===== src/rtl/matrix_pkg.sv =====
// Shared types and constants for the matrix frame loader: FSM states,
// error codes and the default dimension limit.
package matrix_pkg;

   localparam int unsigned MAX_DIM_DEFAULT = 32;

   localparam logic [1:0] ERR_NONE  = 2'd0;
   localparam logic [1:0] ERR_SHORT = 2'd1;
   localparam logic [1:0] ERR_DIM   = 2'd2;
   localparam logic [1:0] ERR_COUNT = 2'd3;

   typedef enum logic [3:0] {
      IDLE,
      RD_ROWS,
      RD_COLS,
      CHECK,
      FETCH,
      LOAD,
      SEND,
      DONE,
      ERROR
   } state_t;

endpackage


===== src/rtl/matrix_frame_loader.sv =====
// Reads rows, cols and row-major elements from the number RAM, validates the
// header against the stored count and streams elements with row/col indices.
module matrix_frame_loader
   import matrix_pkg::*;
#(
   parameter int unsigned MAX_DIM    = MAX_DIM_DEFAULT,
   parameter int unsigned DIM_W      = 6,
   parameter int unsigned DATA_WIDTH = 32,
   parameter int unsigned ADDR_WIDTH = 11
) (
   input  logic                  clk,
   input  logic                  rst_n,
   input  logic                  clear,
   input  logic                  start,
   input  logic [10:0]           num_count,
   output logic [ADDR_WIDTH-1:0] rd_addr,
   input  logic [DATA_WIDTH-1:0] rd_data,
   output logic [DATA_WIDTH-1:0] elem_data,
   output logic [DIM_W-1:0]      elem_row,
   output logic [DIM_W-1:0]      elem_col,
   output logic                  elem_valid,
   output logic                  elem_last,
   input  logic                  elem_ready,
   output logic [DIM_W-1:0]      mat_rows,
   output logic [DIM_W-1:0]      mat_cols,
   output logic                  busy,
   output logic                  done,
   output logic                  error,
   output logic [1:0]            err_code
);

   localparam int unsigned CMP_W = 12;
   localparam logic signed [DATA_WIDTH-1:0] LP_ONE = DATA_WIDTH'(1);
   localparam logic signed [DATA_WIDTH-1:0] LP_MAX = DATA_WIDTH'(MAX_DIM);

   state_t                r_state, w_next;
   logic [10:0]           r_count;
   logic [ADDR_WIDTH-1:0] r_addr;
   logic [DATA_WIDTH-1:0] r_rows;
   logic [DIM_W-1:0]      r_mat_rows, r_mat_cols;
   logic [DIM_W-1:0]      r_row, r_col;
   logic [DATA_WIDTH-1:0] r_elem_data;
   logic [DIM_W-1:0]      r_elem_row, r_elem_col;
   logic                  r_last;
   logic [1:0]            r_err_code;
   logic [1:0]            w_chk;
   logic                  w_rows_bad, w_cols_bad, w_hs;
   logic [2*DIM_W-1:0]    w_prod;
   logic [CMP_W-1:0]      w_need;

   // Header check runs in CHECK, where rd_data carries the column count.
   always_comb begin
      w_rows_bad = ($signed(r_rows) < LP_ONE) || ($signed(r_rows) > LP_MAX);
      w_cols_bad = ($signed(rd_data) < LP_ONE) || ($signed(rd_data) > LP_MAX);
      w_prod     = {{DIM_W{1'b0}}, r_rows[DIM_W-1:0]} * {{DIM_W{1'b0}}, rd_data[DIM_W-1:0]};
      w_need     = CMP_W'(w_prod) + CMP_W'(2);
      w_chk      = ERR_NONE;
      if (r_count < 11'd3)
         w_chk = ERR_SHORT;
      else if (w_rows_bad || w_cols_bad)
         w_chk = ERR_DIM;
      else if (w_need != CMP_W'(r_count))
         w_chk = ERR_COUNT;
   end

   assign w_hs = (r_state == SEND) && elem_ready;

   always_comb begin
      w_next = r_state;
      case (r_state)
         IDLE, DONE, ERROR: if (start) w_next = RD_ROWS;
         RD_ROWS:           w_next = RD_COLS;
         RD_COLS:           w_next = CHECK;
         CHECK:             w_next = (w_chk != ERR_NONE) ? ERROR : FETCH;
         FETCH:             w_next = LOAD;
         LOAD:              w_next = SEND;
         SEND:              if (w_hs) w_next = r_last ? DONE : FETCH;
         default:           w_next = IDLE;
      endcase
   end

   always_ff @(posedge clk) begin
      if (!rst_n || clear)
         r_state <= IDLE;
      else
         r_state <= w_next;
   end

   always_ff @(posedge clk) begin
      if (!rst_n || clear) begin
         r_count     <= '0;
         r_addr      <= '0;
         r_rows      <= '0;
         r_mat_rows  <= '0;
         r_mat_cols  <= '0;
         r_row       <= '0;
         r_col       <= '0;
         r_elem_data <= '0;
         r_elem_row  <= '0;
         r_elem_col  <= '0;
         r_last      <= 1'b0;
         r_err_code  <= ERR_NONE;
      end else begin
         case (r_state)
            IDLE, DONE, ERROR: begin
               if (start) begin
                  r_count    <= num_count;
                  r_addr     <= '0;
                  r_err_code <= ERR_NONE;
               end
            end
            RD_ROWS: r_addr <= ADDR_WIDTH'(1);
            RD_COLS: begin
               r_rows     <= rd_data;
               r_mat_rows <= rd_data[DIM_W-1:0];
            end
            CHECK: begin
               r_mat_cols <= rd_data[DIM_W-1:0];
               if (w_chk != ERR_NONE) begin
                  r_err_code <= w_chk;
               end else begin
                  r_addr <= ADDR_WIDTH'(2);
                  r_row  <= '0;
                  r_col  <= '0;
               end
            end
            LOAD: begin
               r_elem_data <= rd_data;
               r_elem_row  <= r_row;
               r_elem_col  <= r_col;
               r_last      <= (r_row == r_mat_rows - DIM_W'(1)) &&
                              (r_col == r_mat_cols - DIM_W'(1));
            end
            SEND: begin
               if (w_hs && !r_last) begin
                  if (r_col == r_mat_cols - DIM_W'(1)) begin
                     r_col <= '0;
                     r_row <= r_row + DIM_W'(1);
                  end else begin
                     r_col <= r_col + DIM_W'(1);
                  end
                  r_addr <= r_addr + ADDR_WIDTH'(1);
               end
            end
            default: ;
         endcase
      end
   end

   assign rd_addr    = r_addr;
   assign elem_data  = r_elem_data;
   assign elem_row   = r_elem_row;
   assign elem_col   = r_elem_col;
   assign elem_last  = r_last;
   assign elem_valid = (r_state == SEND);
   assign mat_rows   = r_mat_rows;
   assign mat_cols   = r_mat_cols;
   assign busy       = (r_state != IDLE) && (r_state != DONE) && (r_state != ERROR);
   assign done       = (r_state == DONE);
   assign error      = (r_state == ERROR);
   assign err_code   = r_err_code;

endmodule


===== config.mk =====
export PLATFORM = ihp-sg13g2
export DESIGN_NAME = matrix_frame_loader
export DESIGN_NICKNAME = d
export VERILOG_FILES = /design/src/rtl/matrix_pkg.sv /design/src/rtl/matrix_frame_loader.sv
export SDC_FILE = /design/constraint.sdc
export NUM_CORES = 1
export LEC_CHECK = 0
export ABC_AREA = 1
export BUFFER_PORTS_ARGS = -buffer_cell sg13g2_buf_2
export CAP_MARGIN = 20
export CORE_AREA = 35 35 196 199
export CTS_CLUSTER_DIAMETER = 100
export DETAILED_ROUTE_END_ITERATION = 16
export DIE_AREA = 0 0 231 234
export GPL_TIMING_DRIVEN = 0
export PLACE_DENSITY = 0.86
export SLEW_MARGIN = 20
export SYNTH_ARGS = -nofsm -noshare
export SYNTH_HDL_FRONTEND = slang
export SYNTH_SLANG_ARGS = --single-unit

===== constraint.sdc =====
create_clock -name clk -period 2.9 [get_ports clk]
set_clock_uncertainty 0.15 [all_clocks]
set_input_delay 0.58 -clock clk [delete_from_list [all_inputs] [get_ports clk]]
set_output_delay 0.58 -clock clk [all_outputs]
set_load 0.02 [all_outputs]

Word-level counts from Yosys, hierarchy flattened
Cells that the tools add are included.

operators by class
  add/sub/neg operators = 6
  $mul = 1
  magnitude comparators = 5
  equal/unequal tests = 19
  multiplexer cells = 22
  reductions and logical operators = 24

operator list
  kind                     count
  $gt A32 B7 Y1 const B    2
  $lt A32 B2 Y1 const B    2
  $pmux W11 S4             1
  $mux W11                 3
  $mux W6                  5
  $pmux W4 S7              1
  $pmux W6 S2              2
  $eq A4 B3 Y1 const B     4
  $add A12 B2 Y12 const B  1
  $add A6 B1 Y6 const B    2
  $eq A6 B6 Y1             2
  $mul A6 B6 Y12           1
  $mux W2                  6
  $mux W4                  3
  $ne A12 B11 Y1           1
  $sub A6 B1 Y6 const B    2
  $add A11 B1 Y11 const B  1
  $lt A11 B2 Y1 const B    1
  $eq A4 B2 Y1 const B     2
  $reduce_and A4 Y1        2
  $reduce_bool A4 Y1       2
  $ne A2 B1 Y1 const B     3
  $ne A2 B2 Y1 const B     3
  $reduce_and A3 Y1        2
  other kinds (12)         23

storage, ports and cells
  register bits = 129
  input bits = 48
  output and inout port bits = 74
  logic and storage cells = 90

Longest topological paths before layout
Gate-level depths: netlist (run 1).

  word-level depth = 9
  gate-level depth with buffers = 31
  mapped depth without buffers = 29

Worst setup path after synthesis (run 1)
OpenSTA, ideal clock, no wires.

  path kind = input port to flip-flop
  start = input rd_data[2]
  end = register r_row[0]
  library setup time = 0.118 ns
  data arrival time = 2.706 ns
  required time = 2.632 ns
  setup slack = -0.074 ns
  stages on the path = 27
  path buffers = 2
  cells stage by stage = buf_4 nand2_2 xnor2_1 inv_1 nand2b_2 nand3_1 nand2_2 xnor2_1 xnor2_1 nor2_1 a21oi_2 o21ai_1 nand2_2 nand2_2 nand2_2 nand2_2 nand2_2 nand2_1 nand2b_1 nand2_1 nand3_1 nand2_2 nand3_1 buf_4 nor2_2 nand2_1 nor2b_1

between the ends
  longest elaborated chain between the ends = 9
  elaborated cells between the ends (all ways) = 13
  classes of those cells = add/sub: 1; mul: 1; order compare: 2; eq/ne: 2; mux: 3; reduce/logical: 4

RTL lines
  item                             RTL line                    source
  start: declaration               matrix_frame_loader.sv:17   input logic [DATA_WIDTH-1:0] rd_data,
  $mul A6 B6 Y12                   matrix_frame_loader.sv:55   w_prod = {{DIM_W{1'b0}}, r_rows[DIM_W-1:0]} * {{DIM_W{1'b0}}, rd_data[DIM_W-1:0]};
  $add A12 B2 Y12                  matrix_frame_loader.sv:56   w_need = CMP_W'(w_prod) + CMP_W'(2);
  $ne A12 B11 Y1                   matrix_frame_loader.sv:62   else if (w_need != CMP_W'(r_count))
  $mux W2                          matrix_frame_loader.sv:62
  $mux W2 (*)                      matrix_frame_loader.sv:60   else if (w_rows_bad || w_cols_bad)
  $mux W2 (*)                      matrix_frame_loader.sv:58   if (r_count < 11'd3)
  $reduce_bool A2 Y1 (*)           matrix_frame_loader.sv:119  if (w_chk != ERR_NONE) begin
  $ne A2 B2 Y1 (no line) (*)       n/a
  $reduce_and A4 Y1 (no line) (*)  n/a
  end signal: assignment           matrix_frame_loader.sv:138  r_row <= r_row + DIM_W'(1);
  end: declaration                 matrix_frame_loader.sv:41   logic [DIM_W-1:0] r_row, r_col;

Mark *: on every way between the ends. The rest lies on a longest branch, timed or not.
A chain may end at the register's enable or synchronous reset.

Final worst setup path (run 1)
  start = input rd_data[4]
  end = register r_row[5]

Same word-level chain as after synthesis.

==> load_flow_metrics.sql, run 1 <==
INSERT INTO impl_metrics (metric_group, metric, value, unit) VALUES
('clock_network', 'cts.clk_slew.worst_paths', '0.02', 'ns'),
('layout', 'final_core_utilization', '0.7239', ''),
('place', 'place_inst', '1273', ''),
('clock_network', 'post_cts_hold_fix_bufs', '0', ''),
('global_routing', 'grt_max_degree', '17', ''),
('worst_setup_path', 'critical_path_class', 'in2reg', ''),
('worst_setup_path', 'slowest_cell_on_crit_path', 'sg13g2_o21ai_1', ''),
('synthesis', 'synth_top_cell_area_share', '0.4448', ''),
('synthesis', 'avgSynthCellArea', '13.68', 'sq um'),
('timing', 'fmaxAchievable', '0.3182', 'GHz'),
('clock_network', 'cts_tree', 'done', ''),
('route', 'drtIter0Drc', '465', ''),
('timing', 'setup_viol', '23', ''),
('worst_setup_path', 'reg2reg_to', 'r_row[5]$_SDFFE_PP0P_', ''),
('worst_setup_path', 'r2r_start', 'r_rows[1]$_SDFFE_PP0P_', ''),
('global_routing', 'grt_util_all_layers', '0.08321', ''),
('worst_setup_path', 'timing.critical_path.to_type', 'flip-flop', ''),
('power_and_ir_drop', 'leakage', '588.5', 'nW'),
('timing', 'slew_viol_final', '0', ''),
('worst_setup_path', 'worst_path_largest_cell_delay', '0.17', 'ns'),
('clock_network', 'cts_num_sinks', '123', ''),
('floorplanning', 'floorplan.die.height', '234', 'um'),
('place', 'gpl_congestion', '0.5368', ''),
('timing', 'fin_ws', '-0.2429', 'ns'),
('synthesis', 'seq_area_frac_synth', '0.4448', ''),
('synthesis', 'post_synth_num_cell_types', '32', ''),
('worst_setup_path', 'critical_path.most_common_cell', 'sg13g2_nand2_2', ''),
('run_status', 'outcome', 'finished, violations left', ''),
('floorplanning', 'placementRows', '42', ''),
('route', 'metal4WireLength', '2424', 'um'),
('run_status', 'violated_checks', 'fanout limit, setup timing', ''),
('layout', 'antenna-diode-count', '0', ''),
('layout', 'final_cells', '1386', ''),
('min_path', 'hold_path_depth', '2', ''),
('route', 'detailroute.via_count', '7700', ''),
('route', 'drt_drc_violations_left', '0', ''),
('place', 'dp_hpwl', '25880', 'um'),
('place', 'port_buffers', '115', ''),
('synthesis', 'yosys-top-cells-count', 'sg13g2_inv_1 (158), sg13g2_a21oi_1 (136), sg13g2_dfrbpq_1 (123)', ''),
('clock_network', 'cts_htree_levels', '5', ''),
('power_and_ir_drop', 'internal_power', '4.141', 'mW'),
('global_routing', 'grt_pass1_vias', '7476', ''),
('synthesis', 'ys_ff_latch', '123', ''),
('min_path', 'hold_path_class', 'reg2reg', ''),
('worst_setup_path', 'reg2reg_depth', '31', ''),
('min_path', 'hold_end', 'elem_data[17]$_SDFFE_PP0P_', ''),
('global_routing', 'initial_antenna_violation_count', '0', ''),
('synthesis', 'synth-warning-count', '1', ''),
('worst_setup_path', 'worstPathArrival', '3.25', 'ns'),
('power_and_ir_drop', 'clkPwrFrac', '0.457', ''),
('power_and_ir_drop', 'power.share.combinational', '0.075', ''),
('synthesis', 'yosys.area.top_type', 'sg13g2_dfrbpq_1', ''),
('timing', 'transition_at_the_pin_with_the_smallest_max_transition_slack', '0.3045', 'ns'),
('synthesis', 'synth.area.top_cells', 'sg13g2_dfrbpq_1 (44%), sg13g2_a21oi_1 (9.1%), sg13g2_o21ai_1 (7.1%)', ''),
('route', 'routed_wirelength', '35000', 'um'),
('synthesis', 'dominantRegCellSynth', 'sg13g2_dfrbpq_1', ''),
('clock_network', 'maximum_buffer_depth_of_the_clock_tree', '3', ''),
('clock_network', 'numCtsBuffers', '49', ''),
('floorplanning', 'floorplan.die.width', '231', 'um'),
('layout', 'areaGrowthSynthToFinish', '36.42', '%'),
('route', 'first_pass_iters', '4', ''),
('timing', 'fanout_violations', '1', ''),
('clock_network', 'clock-root-buffer', 'sg13g2_buf_8', ''),
('timing', 'timing_hold_violations_final', '0', ''),
('power_and_ir_drop', 'netSwitchingFraction', '0.1793', ''),
('route', 'postRouteAntennaNets', '0', ''),
('min_path', 'min_from', 'elem_data[17]$_SDFFE_PP0P_', ''),
('power_and_ir_drop', 'power_density', '273.1', 'nW/um^2'),
('route', 'wl_per_cell', '25.25', 'um'),
('timing', 'post-route-min-period', '3.143', 'ns'),
('layout', 'finish.net_count', '1431', '');
-- repair_timing --
action | CTS | global route
gates resized for setup | 51 | 46
setup endpoints to repair | 25 | 27
setup buffers | 44 | 23
gates cloned | 0 | 0
pin swaps | 29 | 44
-- power by group through the flow --
stage          clock network (mW)  registers, mW  logic [mW]
2_1_floorplan                   0           2.38       0.199
3_3_place_gp                    0           2.37       0.286
4_1_cts                      2.32           2.36       0.336
6_report                     2.31           2.36       0.380
3_5_place_dp                    0           2.37       0.308
5_1_grt                      2.40           2.36       0.416
-- placed cells by master (no fill, tap or decap), types with 3 or more instances in the layout --
master           synthesis  layout
sg13g2_inv_1           158     159
sg13g2_buf_1            49     135
sg13g2_buf_2             2     125
sg13g2_tiehi             1     123
sg13g2_a21oi_1         136     122
sg13g2_dfrbpq_1        123     119
sg13g2_o21ai_1         106     106
sg13g2_nand2_1          99      82
sg13g2_nor2_1           74      67
sg13g2_xnor2_1          53      53
sg13g2_buf_8             8      44
sg13g2_nand2_2          19      36
sg13g2_nand3_1          34      34
sg13g2_buf_16            0      27
sg13g2_nor3_1           24      16
sg13g2_nor2b_1          17      15
sg13g2_a21oi_2           1      15
sg13g2_nor4_1           15      15
sg13g2_xor2_1           13      13
sg13g2_nand4_1          12      12
sg13g2_nor2_2            4      11
sg13g2_nand2b_1         10      10
sg13g2_nor3_2            0       8
sg13g2_and2_1            7       7
sg13g2_inv_2             5       7
sg13g2_a22oi_1           4       4
sg13g2_nand3b_1          4       4
sg13g2_dfrbpq_2          0       4
sg13g2_inv_4             1       3
-- metrics by stage --
step                      area (sq um)  power, mW  TNS (ns)
after CTS                        18070      5.012   -0.6441
after global routing             18480      5.180    -9.384
after floorplan                  14550      2.577   -0.5359
after global placement           15590      2.659    -9.974
after detailed placement         15930      2.683    -18.85
final                            18480      5.047    -4.591
-- kinds of logic (layout without fill, tap and decap cells) --
group / Yosys count / in the layout / share of synthesized area
other cells: 1 / 123 / 0.0005358
simple gates: 324 / 324 / 0.2029
flops: 123 / 123 / 0.4448
compound gates: 249 / 249 / 0.1682
buf+inv: 227 / 501 / 0.1128
xor+xnor: 66 / 66 / 0.07072
-- how the worst max path moves through the flow --
stage	slack, ns	cells past startpoint	from	to
after floorplan	-0.05	27	rd_data[1]	r_row[0]$_SDFFE_PP0P_
after global placement	-0.46	19	rd_data[30]	r_row[3]$_SDFFE_PP0P_
after detailed placement	-0.90	29	rd_data[1]	rd_addr[2]$_SDFFE_PP0P_
after CTS	-0.06	28	rd_data[3]	r_row[1]$_SDFFE_PP0P_
after global routing	-0.45	23	r_rows[1]$_SDFFE_PP0P_	r_row[5]$_SDFFE_PP0P_
final	-0.24	32	rd_data[4]	r_row[5]$_SDFFE_PP0P_
-- state kept, by name, summed over array words and instances, names as in the netlist --
register and count:
elem_last 1, rd_addr 11, r_state 4, elem_col 6
r_rows 32, elem_row 6, r_col 6, r_row 6
elem_data 32, r_count 11, mat_cols 6, err_code 2
-- worst reg2reg max path, delay by kind of cell (launching register included) --
family	cells	stage delay [ns]
compound gates	2	0.22
flops	1	0.21
buf+inv	5	0.46
simple gates	24	1.99
-- metal layers --
layer | vias up | global-route usage | part of all wire
Metal1 | 3942 | - | -
Metal2 | 3403 | 0.2155 | 0.53
Metal3 | 353 | 0.1210 | 0.40
Metal4 | 2 | 0.007443 | 0.069
Metal5 | - | 0 | 0.00011
-- area by class of cell --
cell class	instances	area, sq um
fill	1113	7049
buffer	59	636.9
clock inverter	5	27.22
tie	123	892.7
timing repair buffer	224	2250
clock buffer	49	1504
inverter	164	921.7
multi-input combinational	639	6214
sequential	123	6033
Note: power is estimated with default switching activity, not from simulation.
==> run 2, diff against run 1 <==
Settings changed: CORE_AREA 35 35 196 199 to 35 35 210 213, DIE_AREA 0 0 231 234 to 0 0 245 248, PLACE_DENSITY 0.86 to 0.75.
==> run 2 against run 1 <==
Compared with the run above: the flow still finishes with violations (fanout limit, setup timing); critical path depth shrank 3; flip-flop and latch count did not move; final cell count is 0.22% lower; first-iteration DRC count down 15%; setup slack better by 0.051 ns; global-route usage decreased by 1.2 points; die area increased by 12%; final area is 0.78% lower; register-to-register slack improved by 0.06 ns; maximum frequency rose by 1.6%; non-clock buffer count fell by 3; worst hold slack lost 0.0018 ns.
==> load_flow_metrics.sql, run 2 (synthesis gave the netlist of run 1 again) <==
INSERT INTO impl_metrics (metric_group, metric, value, unit) VALUES
('global_routing', 'grt_pass1_wl', '50350', 'um'),
('route', 'first_pass_iters', '4', ''),
('min_path', 'hold_path_class', 'reg2reg', ''),
('timing', 'fin_ws', '-0.1924', 'ns'),
('worst_setup_path', 'required', '2.99', 'ns'),
('timing', 'slew_viol_final', '0', ''),
('power_and_ir_drop', 'power_density', '274.8', 'nW/um^2'),
('layout', 'final_common_cell', 'sg13g2_inv_1', ''),
('layout', 'finish.net_count', '1428', ''),
('floorplanning', 'floorplan.die.width', '245', 'um'),
('layout', 'areaGrowthSynthToFinish', '35.36', '%'),
('power_and_ir_drop', 'leakage', '867.6', 'nW'),
('clock_network', 'cts_htree_levels', '5', ''),
('worst_setup_path', 'setup.worst_path.start', 'rd_data[4]', ''),
('route', 'detailroute.via_count', '7520', ''),
('worst_setup_path', 'worst_path_largest_cell_delay', '0.20', 'ns'),
('layout', 'layout_common_cells', 'sg13g2_inv_1 (162), sg13g2_buf_1 (133), sg13g2_a21oi_1 (124)', ''),
('layout', 'antenna-diode-count', '0', ''),
('worst_setup_path', 'critPathLaunchType', 'primary input', ''),
('floorplanning', 'initial_utilization', '0.4459', ''),
('floorplanning', 'n_tap_cell', '0', ''),
('timing', 'timing_hold_violations_final', '0', ''),
('timing', 'setup_viol', '24', ''),
('floorplanning', 'placementRows', '46', ''),
('timing', 'transition_at_the_pin_with_the_smallest_max_transition_slack', '0.2917', 'ns'),
('worst_setup_path', 'worst-path-buf-inv', '8', ''),
('power_and_ir_drop', 'total_power', '5.038', 'mW'),
('timing', 'max_transition_margin', '0.8836', ''),
('clock_network', 'numCtsBuffers', '49', ''),
('clock_network', 'clock-root-buffer', 'sg13g2_buf_8', ''),
('timing', 'fmaxAchievable', '0.3234', 'GHz'),
('global_routing', 'grt.overflow.total', '0', ''),
('clock_network', 'cts_tree', 'done', ''),
('floorplanning', 'pin_count', '122', ''),
('floorplanning', 'total_die_area', '60760', 'sq um'),
('layout', 'nFillCells', '1648', ''),
('floorplanning', 'floorplan.die.height', '248', 'um'),
('worst_setup_path', 'worstPathArrival', '3.18', 'ns'),
('timing', 'rsz0062_at_grt', 'true', ''),
('route', 'drtIter0Drc', '397', ''),
('route', 'drt_drc_violations_left', '0', ''),
('worst_setup_path', 'timing.critical_path.fanout_max', '8', ''),
('worst_setup_path', 'timing.critical_path.to_type', 'flip-flop', ''),
('global_routing', 'grt_max_degree', '17', ''),
('timing', 'summed_negative_setup_slack_over_all_endpoints', '-3.058', 'ns'),
('run_status', 'violated_checks', 'fanout limit, setup timing', ''),
('global_routing', 'grt_pass1_vias', '7501', ''),
('layout', 'drive_above_1_share', '0.1938', ''),
('timing', 'post-route-min-period', '3.092', 'ns'),
('timing', 'fanout_violations', '1', ''),
('worst_setup_path', 'critical-path-top-delay-family', 'simple AND/OR/NAND/NOR gates', ''),
('clock_network', 'cts_num_sinks', '123', ''),
('clock_network', 'cts.clk_slew.worst_paths', '0.02', 'ns'),
('min_path', 'min_from', 'elem_data[8]$_SDFFE_PP0P_', ''),
('layout', 'final_cells', '1383', ''),
('route', 'postRouteAntennaNets', '0', ''),
('floorplanning', 'core_area', '30380', 'sq um'),
('run_status', 'outcome', 'finished, violations left', ''),
('worst_setup_path', 'critical_path.most_common_cell', 'sg13g2_nand2_2', ''),
('route', 'routed_wirelength', '33890', 'um'),
('route', 'wl_per_cell', '24.51', 'um'),
('place', 'dp_hpwl', '26410', 'um'),
('route', 'avgViaCountPerCell', '5.437', ''),
('place', 'gpl_congestion', '0.5374', ''),
('clock_network', 'maximum_buffer_depth_of_the_clock_tree', '3', ''),
('run', 'timing.max_cap.violations', '0', ''),
('power_and_ir_drop', 'vdd_ir_drop_max', '12.93', 'mV'),
('worst_setup_path', 'r2r_start', 'r_rows[1]$_SDFFE_PP0P_', ''),
('global_routing', 'grt_util_all_layers', '0.07150', ''),
('worst_setup_path', 'slowest_cell_on_crit_path', 'sg13g2_xor2_1', ''),
('place', 'port_buffers', '115', ''),
('global_routing', 'initial_antenna_violation_count', '0', ''),
('place', 'place_inst', '1273', ''),
('timing', 'finalCritPeriodShare', '1.066', ''),
('clock_network', 'clk-insertion-delay-late', '0.37', 'ns'),
('worst_setup_path', 'critical_path_class', 'in2reg', '');
-- run 2: tightest hold or removal path, stage by stage (launching register included) --
cell and delay [ns]:
sg13g2_dfrbpq_1 0.17, sg13g2_inv_1 0.03, sg13g2_a21oi_1 0.05
-- run 2: path summary, 6_finish.rpt --
check             cells past startpoint  slack (ns)                   endpoint
setup / recovery                     29       -0.19      r_col[4]$_SDFFE_PP0P_
hold / removal                        2        0.13  elem_data[8]$_SDFFE_PP0P_
setup reg to reg                     28       -0.15      r_col[4]$_SDFFE_PP0P_
hold reg to reg                       2        0.13  elem_data[8]$_SDFFE_PP0P_
-- run 2: per-layer routing --
layer,GRT usage,wire (um)
Metal2,0.1766,17850
Metal3,0.1132,14490
Metal4,0.003380,1525
Metal5,0,28
-- run 2: timing repair --
item / 4_1_cts / 5_1_grt
gates resized for setup: 49 / 28
setup buffers: 41 / 24
setup endpoints to repair: 25 / 27
hold buffers: 0 / 0
pin swaps: 29 / 26
-- run 2: area by class of cell --
cell class | count | area (sq um) | area share
clock inverters | 5 | 27.22 | 0.001484
tie cells | 123 | 892.7 | 0.04868
repair buffers | 219 | 2145 | 0.1170
clock buffers | 49 | 1504 | 0.08203
multi-input cells | 639 | 6169 | 0.3364
flip-flops and latches | 123 | 6031 | 0.3289
plain buffers | 61 | 655.0 | 0.03572
inverters | 164 | 912.6 | 0.04977
-- run 2: power by group --
group          internal (mW)  total, mW  switching [mW]
Combinational          0.153      0.370           0.217
Clock                   1.64       2.31           0.673
Sequential              2.34       2.36          0.0133
-- run 2: metrics by stage --
stage | worst slack [ns] | hold WS [ns] | utilization | area [sq um]
2_1_floorplan | -0.04894 | 0.1157 | - | 14550
3_3_place_gp | -0.5333 | 0.1245 | 0.5133 | 15590
3_5_place_dp | -0.9233 | 0.1287 | 0.5242 | 15930
4_1_cts | -0.04517 | 0.1365 | 0.5938 | 18040
5_1_grt | -0.4036 | 0.1459 | 0.6036 | 18340
6_report | -0.1924 | 0.1317 | 0.6036 | 18340
